**config.mk**
```make
export PLATFORM = ihp-sg13g2
export DESIGN_NAME = oven_ctrl
export DESIGN_NICKNAME = d
export VERILOG_FILES = /design/src/rtl/oven_ctrl.sv
export SDC_FILE = /design/constraint.sdc
export NUM_CORES = 1
export LEC_CHECK = 0
export BUFFER_PORTS_ARGS = -buffer_cell sg13g2_buf_1
export CAP_MARGIN = 40
export CORE_AREA = 22 22 126 129
export CTS_BUF_LIST = sg13g2_buf_8 sg13g2_buf_16
export DETAILED_ROUTE_END_ITERATION = 12
export DIE_AREA = 0 0 148 151
export GPL_TIMING_DRIVEN = 0
export PLACE_DENSITY = 0.51
export SYNTH_ARGS = -nofsm -noshare
export SYNTH_HDL_FRONTEND = slang
export SYNTH_SLANG_ARGS = --single-unit
```
**constraint.sdc**
```tcl
create_clock -name clk -period 1.8 [get_ports clk]
set_input_delay 0.36 -clock clk [delete_from_list [all_inputs] [get_ports clk]]
set_output_delay 0.36 -clock clk [all_outputs]
set_load 0.005 [all_outputs]
```
**src/rtl/oven_ctrl.sv**
```systemverilog
// oven_ctrl: front-panel sequencer for the oven cook timer.
// Conditions the user controls, loads/runs/clears the external timer and
// drives heater, lamp and buzzer. Define OVEN_CTRL_PAUSE_EN to make an
// opened door pause cooking instead of aborting it.
module oven_ctrl #(
    parameter int BEEP_CYCLES = 50_000_000
) (
    input  logic       clk,
    input  logic       rst,
    input  logic       start_btn,
    input  logic       cancel_btn,
    input  logic       door_open,
    input  logic [3:0] time_sel,
    input  logic       timer_done,
    output logic       timer_load,
    output logic [3:0] timer_set,
    output logic       timer_run,
    output logic       timer_clear,
    output logic       heater_on,
    output logic       lamp_on,
    output logic       buzzer,
    output logic [1:0] state
);

    localparam int CNT_W = $clog2(BEEP_CYCLES + 1);
    localparam logic [CNT_W-1:0] BEEP_LAST = CNT_W'(BEEP_CYCLES - 1);

    typedef enum logic [1:0] {
        IDLE  = 2'd0,
        COOK  = 2'd1,
        PAUSE = 2'd2,
        DONE  = 2'd3
    } state_t;

    state_t state_q;
    state_t next_state;

    logic start_meta, start_sync, start_prev;
    logic cancel_meta, cancel_sync, cancel_prev;
    logic door_meta, door_s;
    logic start_p, cancel_p;

    logic [CNT_W-1:0] beep_cnt;

    logic accept;
    logic clear_req;
    logic heater_d, lamp_d, run_d, buzzer_d;

    // Two-flop synchronizers plus the previous-value flops for edge detection
    always_ff @(posedge clk) begin
        if (rst) begin
            start_meta  <= 1'b0;
            start_sync  <= 1'b0;
            start_prev  <= 1'b0;
            cancel_meta <= 1'b0;
            cancel_sync <= 1'b0;
            cancel_prev <= 1'b0;
            door_meta   <= 1'b0;
            door_s      <= 1'b0;
        end else begin
            start_meta  <= start_btn;
            start_sync  <= start_meta;
            start_prev  <= start_sync;
            cancel_meta <= cancel_btn;
            cancel_sync <= cancel_meta;
            cancel_prev <= cancel_sync;
            door_meta   <= door_open;
            door_s      <= door_meta;
        end
    end

    assign start_p  = start_sync & ~start_prev;
    assign cancel_p = cancel_sync & ~cancel_prev;

    // A start request is only accepted from IDLE with the door shut and a valid time
    assign accept = (state_q == IDLE) && start_p && !door_s && (time_sel != 4'd0);

    // State register
    always_ff @(posedge clk) begin
        if (rst) begin
            state_q <= IDLE;
        end else begin
            state_q <= next_state;
        end
    end

    // Next-state logic; clear_req flags transitions that must zero the timer
    always_comb begin
        next_state = state_q;
        clear_req  = 1'b0;
        case (state_q)
            IDLE: begin
                if (accept) begin
                    next_state = COOK;
                end
            end
            COOK: begin
                if (cancel_p) begin
                    next_state = IDLE;
                    clear_req  = 1'b1;
                end else if (timer_done) begin
                    next_state = DONE;
                end else if (door_s) begin
`ifdef OVEN_CTRL_PAUSE_EN
                    next_state = PAUSE;
`else
                    next_state = IDLE;
                    clear_req  = 1'b1;
`endif
                end
            end
`ifdef OVEN_CTRL_PAUSE_EN
            PAUSE: begin
                if (cancel_p) begin
                    next_state = IDLE;
                    clear_req  = 1'b1;
                end else if (start_p && !door_s) begin
                    next_state = COOK;
                end
            end
`endif
            DONE: begin
                if (cancel_p || door_s) begin
                    next_state = IDLE;
                end else if (beep_cnt == BEEP_LAST) begin
                    next_state = IDLE;
                end
            end
            default: begin
                next_state = IDLE;
            end
        endcase
    end

    // Output decode from the upcoming state so the registered outputs align with it
    always_comb begin
        heater_d = 1'b0;
        lamp_d   = 1'b0;
        run_d    = 1'b0;
        buzzer_d = 1'b0;
        case (next_state)
            IDLE: begin
                lamp_d = door_s;
            end
            COOK: begin
                heater_d = 1'b1;
                lamp_d   = 1'b1;
                run_d    = 1'b1;
            end
            PAUSE: begin
                lamp_d = 1'b1;
            end
            DONE: begin
                buzzer_d = 1'b1;
            end
            default: begin
                lamp_d = 1'b0;
            end
        endcase
    end

    // Output registers; load and clear are single-cycle pulses
    always_ff @(posedge clk) begin
        if (rst) begin
            timer_load  <= 1'b0;
            timer_set   <= 4'd0;
            timer_run   <= 1'b0;
            timer_clear <= 1'b0;
            heater_on   <= 1'b0;
            lamp_on     <= 1'b0;
            buzzer      <= 1'b0;
        end else begin
            timer_load  <= accept;
            timer_clear <= clear_req;
            timer_run   <= run_d;
            heater_on   <= heater_d;
            lamp_on     <= lamp_d;
            buzzer      <= buzzer_d;
            if (accept) begin
                timer_set <= time_sel;
            end
        end
    end

    // Beep counter: held at zero outside DONE, counts the buzzer cycles inside it
    always_ff @(posedge clk) begin
        if (rst) begin
            beep_cnt <= '0;
        end else if (state_q != DONE) begin
            beep_cnt <= '0;
        end else if (beep_cnt != BEEP_LAST) begin
            beep_cnt <= beep_cnt + 1'b1;
        end
    end

    assign state = state_q;

endmodule

```
==> results of run 1 <==
==> cell usage after synthesis <==
cell type	instances	area, um2
nor2_1	30	218
nand2b_1	6	54.4
or2_1	1	9.07
inv_1	2	10.9
nand3_1	9	81.6
xor2_1	12	174
nor4_1	5	54.4
nor3_1	5	45.4
and3_1	1	12.7
nand3b_1	1	12.7
and2_1	6	54.4
or4_1	1	14.5
nor2b_2	1	12.7
nand2_1	22	160
dfrbpq_1	44	2160
o21ai_1	5	45.4
tiehi	1	7.26
a21oi_1	10	90.7
nand4_1	6	65.3
xnor2_1	6	87.1
nor4_2	1	21.8
and4_1	2	29.0
a22oi_1	1	10.8
buf_1	7	50.8
mux2_1	1	18.1
a221oi_1	2	29.0
or3_2	3	43.5
nor2b_1	14	127
==> cells by family after synthesis <==
group | Yosys count
AOI/OAI and AO/OA | 18
buffers and inverters | 9
DFF | 44
other | 1
xor gates and xnor gates | 18
muxes | 1
and+or+nand+nor | 114
==> final cells by class <==
cell class | count | area, um2
buffer | 7 | 50.8
fill | 717 | 6540
sequential | 44 | 2160
inverter | 2 | 10.9
clock buffer | 9 | 212
clock inverter | 4 | 21.8
tie | 44 | 319
multi-input combinational | 151 | 1470
timing repair buffer | 26 | 189
==> metrics by stage <==
step	area (um2)	util (%)	setup WS, ns	cells	total power [mW]
2_1_floorplan	4010	-	0.581	248	1.38
3_3_place_gp	4150	37.8	0.347	268	1.40
3_5_place_dp	4200	38.2	0.282	274	1.40
4_1_cts	4430	40.4	0.264	287	2.04
5_1_grt	4430	40.4	0.114	287	2.08
6_report	4430	40.4	0.300	287	2.02
==> flip-flops by register name, indices dropped and copies added, names as in the netlist <==
name and count:
timer_load 1, door_s 1, state 2, cancel_sync 1, heater_on 1, timer_set 4
cancel_prev 1, door_meta 1, lamp_on 1, cancel_meta 1, timer_clear 1, beep_cnt 26
start_prev 1, start_meta 1, start_sync 1
==> path summary, 6_finish.rpt <==
kind / start / endpoint / depth (start not counted)
setup / recovery: beep_cnt[2] / beep_cnt[21] / 7
hold / removal: start_meta / start_sync / 1
setup reg to reg: beep_cnt[2] / beep_cnt[21] / 7
hold reg to reg: start_meta / start_sync / 1
==> power by group through the flow <==
stage | combinational (mW) | clock (mW) | sequential (mW)
2_1_floorplan | 0.0277 | 0 | 1.36
3_3_place_gp | 0.0414 | 0 | 1.36
3_5_place_dp | 0.0438 | 0 | 1.36
4_1_cts | 0.0440 | 0.652 | 1.34
5_1_grt | 0.0523 | 0.684 | 1.34
6_report | 0.0443 | 0.628 | 1.34
==> per-layer routing <==
metal / vias to the layer above / GRT usage (%)
Metal1: 844 / -
Metal2: 597 / 10.2
Metal3: 4 / 5.45
Metal4: 0 / 0
Metal5: - / 0
==> layout by cell type, fill, tap and decap left out, types with 2 or more instances in the layout <==
cell type,n
nor2_1,30
dfrbpq_1,44
inv_1,6
nor4_1,5
buf_1,33
and4_1,2
a21oi_1,10
nand4_1,6
xnor2_1,6
o21ai_1,5
a221oi_1,2
and2_1,6
tiehi,44
nand2b_1,6
nor3_1,5
xor2_1,12
or3_2,3
nor2b_1,14
nand3_1,9
nand2_1,22
buf_8,9
==> worst max-delay path, cell delays in order, from the launching register on <==
cell      delay (ns)
dfrbpq_1        0.22
nand4_1         0.20
nor3_1          0.29
buf_1           0.16
buf_1           0.18
nand3_1         0.13
xor2_1          0.12
nor2_1          0.07
==> impl_metrics.tcl, run 1 <==
set metrics [dict create \
    power_frac_seq_pct 66.7 \
    tap_cells 0 \
    wirelength_um 5490 \
    ys_types 28 \
    clkSlewWorstSetupHoldPaths_ns 0.03 \
    grt.total_usage_pct 3.76 \
    arrival_ns 1.55 \
    grt_overflow 0 \
    setup_tns_ns 0 \
    powerDensity_mw_per_mm2 455 \
    insertion_delay_ns 0.17 \
    hold_path_class "flop to flop" \
    crit_fanout 8 \
    num-nets-final 295 \
    synthCells 205 \
    pwr-share-clk_pct 31.1 \
    grt_pass1_vias 1579 \
    syn_area_per_cell_um2 18.0 \
    syn_area_mm2 0.00370 \
    fmax_ghz 0.667 \
    critPathKind "flop to flop" \
    drv_fanout 0 \
    slew_viol_final 0 \
    start_util_pct 33.7 \
    portBuffers 20 \
    synth.yosys.warnings 1 \
    ff2ff_setup_slack_ns 0.30 \
    start_kind "flop" \
    cts-buffers-inserted 9 \
    viasPerCell 5.03 \
    cts_resized 0 \
    dr.pass1.iters 4 \
    relSlewSlack_pct 81.7 \
    synth_xor_area_share_pct 7.07 \
    cts_tree "built" \
    drive_above_1_share_pct 4.88 \
    maxCapViolCount 0 \
    required_ns 1.85 \
    antenna_found_initial 0 \
    grt_pass1_wl_um 9220 \
    synth_compound_area_share_pct 4.76 \
    cts_sinks 44 \
    syn2layout_area_growth_pct 19.9 \
    insertedDiodeCount 0 \
    p_int_mw 1.73 \
    combPwrFrac_pct 2.2 \
    whs_ns 0.257 \
    place_congestion 0.469 \
    drc 0 \
    tightest_slew_ns 0.459 \
    rsz0062_at_grt "no" \
    holdBufCountCts 0 \
    synth_mux_area_share_pct 0.491 \
    vdd_drop_max_mv 5.27 \
    highest_layer "Metal4" \
    grt_start_max_net_pins 9 \
    dp_hpwl_um 4150 \
    ys_seq_area_share_pct 58.3 \
    wl_per_cell_um 19.1 \
    status "completed" \
    dr_wl_metal3_um 2180 \
    ioPinCount 22 \
    end_kind "flop" \
    htreeDepth 3 \
    cts_buffer_depth 2 \
    drtIter0Drc 67 \
    fin_crit_ns 1.50 \
    coreArea_mm2 0.0110 \
    p_leak_nw 417 \
    synth_comb_area_leader "simple AND/OR/NAND/NOR gates" \
    wl_metal2_um 3290 \
    dieHeight_um 151 \
    die_area_mm2 0.0223 \
    skew_ns 0.00220 \
    period_share_pct 83.3 \
    rows 28 \
    power.net_switching_mw 0.285 \
    num_vias 1445 \
    hold_violations 0 \
    setup_violations 0 \
    die_w_um 148 \
    swShare_pct 14.1 \
    ant_nets 0 \
    cts_root_buffer "buf_8" \
    synth-simple-area-share_pct 27.5 \
    cts_setup_buffers 0 \
    ys_seq_elements 44 \
    metal4_wirelength_um 12 \
]
(Power assumes the default switching activity.)
==> inputs of run 2 (changes only) <==
==> constraint.sdc (replaced) <==
create_clock -name clk -period 1.4 [get_ports clk]
set_input_delay 0.28 -clock clk [delete_from_list [all_inputs] [get_ports clk]]
set_output_delay 0.28 -clock clk [all_outputs]
set_load 0.005 [all_outputs]
==> impl_metrics.tcl, run 2 (same netlist as run 1, synthesis figures left out) <==
set metrics [dict create \
    status "completed" \
    slew_viol_final 0 \
    cts_sinks 44 \
    maxCapViolCount 0 \
    hold_start "rst" \
    power_mw 2.59 \
    powerDensity_mw_per_mm2 571 \
    die_w_um 148 \
    coreArea_mm2 0.0110 \
    whs_ns 0.238 \
    start_kind "flop" \
    insertion_delay_ns 0.17 \
    setup_violations 0 \
    fmax_ghz 0.796 \
    required_ns 1.44 \
    cp_slowest_cell "nor4_2" \
    holdBufCountCts 0 \
    final_util_pct 41.4 \
    rsz0062_at_grt "no" \
    grt_start_max_net_pins 9 \
    whs_path_depth 2 \
    place_congestion 0.469 \
    vdd_drop_max_mv 6.78 \
    largest_register_ffs 26 \
    crit_fanout 6 \
    instances_no_fill 294 \
    htreeDepth 3 \
    tap_cells 0 \
    ant_nets 0 \
    num_vias 1495 \
    setup_tns_ns 0 \
    cpPeakStageDelay_ns 0.31 \
    die_area_mm2 0.0223 \
    hold_violations 0 \
    layout_common_cells "44 x dfrbpq_1, 44 x tiehi, 37 x buf_1" \
    grt_overflow 0 \
    tightest_slew_ns 0.279 \
    crit_chain "nand3_1 -> nor4_2 -> nand4_1 -> xor2_1 -> nor2_1" \
    start_util_pct 33.7 \
    hold_path_class "input port to flop" \
    drtIter0Drc 78 \
    ioPinCount 22 \
    dp_hpwl_um 4150 \
    cpLargestDelayFamily "simple AND/OR/NAND/NOR gates" \
    portBuffers 20 \
    relSlewSlack_pct 88.9 \
    dr.pass1.iters 4 \
    cts-buffers-inserted 9 \
    regMostFlops "beep_cnt" \
    arrival_ns 1.30 \
    grt.total_usage_pct 3.82 \
    insertedDiodeCount 0 \
    clkSlewWorstSetupHoldPaths_ns 0.03 \
    r2r_end "beep_cnt[23]" \
    wl_per_cell_um 19.3 \
    dieHeight_um 151 \
    p_leak_nw 411 \
    num-nets-final 302 \
    reg2regPathDepth 5 \
    cp.buffers_inverters 0 \
    cts_root_buffer "buf_8" \
    end_kind "flop" \
    drv_fanout 0 \
    holdPathEnd "state[0]" \
    rows 28 \
    critPathKind "flop to flop" \
    syn2layout_area_growth_pct 23.0 \
    viasPerCell 5.09 \
    antenna_found_initial 0 \
    skew_ns 0.00242 \
    drc 0 \
    fin_crit_ns 1.26 \
    drive_above_1_share_pct 7.14 \
    wirelength_um 5680 \
    grt_pass1_wl_um 9380 \
    cts_buffer_depth 2 \
    dpl.cell_count 274 \
    grt_pass1_vias 1617 \
    ff2ff_setup_slack_ns 0.14 \
    cts_tree "built" \
    r2r_start "beep_cnt[13]" \
    period_share_pct 89.8 \
]
## run 2: final cells by class
| class | instances | area (um2) |
|---|---|---|
| inverters | 2 | 10.9 |
| clock buffers | 9 | 212 |
| tie cells | 44 | 319 |
| flip-flops and latches | 44 | 2160 |
| plain buffers | 7 | 50.8 |
| clock inverters | 4 | 21.8 |
| multi-input cells | 151 | 1510 |
| repair buffers | 33 | 265 |
| fillers | 711 | 6430 |
## run 2: metrics by stage
step | area [um2] | setup slack (ns)
floorplan | 4010 | 0.181
finish | 4550 | 0.143
detailed placement | 4200 | -0.118
global placement | 4150 | -0.0532
global route | 4550 | 0.0201
CTS | 4500 | 0.00934
## run 2: how the worst max path moves through the flow
stage	start	endpoint	slack, ns	depth (start not counted)
after floorplan	beep_cnt[1]	beep_cnt[2]	0.18	5
after global placement	beep_cnt[2]	beep_cnt[21]	-0.05	6
after detailed placement	beep_cnt[1]	beep_cnt[21]	-0.12	7
after CTS	beep_cnt[7]	beep_cnt[21]	0.009	7
after global routing	beep_cnt[13]	beep_cnt[23]	0.02	5
final	beep_cnt[13]	beep_cnt[23]	0.14	5
## run 2: power by group
group / internal [mW] / switching [mW]
registers: 1.72 / 0.00527
clock network: 0.481 / 0.326
logic: 0.0232 / 0.0358
## run 2: metal layers
metal / wire (um) / global-route usage, % / vias up
Metal1: - / - / 861
Metal2: 3410 / 10.4 / 626
Metal3: 2260 / 5.54 / 8
Metal4: 15 / 0 / 0
Metal5: 0 / 0 / -
## run 2: what timing repair did
| item | 4_1_cts | 5_1_grt |
|---|---|---|
| setup buffers | 4 | 3 |
| endpoints found under the setup margin | 18 | 13 |
| gates resized for setup | 2 | 3 |
| pin swaps | 3 | 3 |
| endpoints found under the hold margin | 0 | 0 |
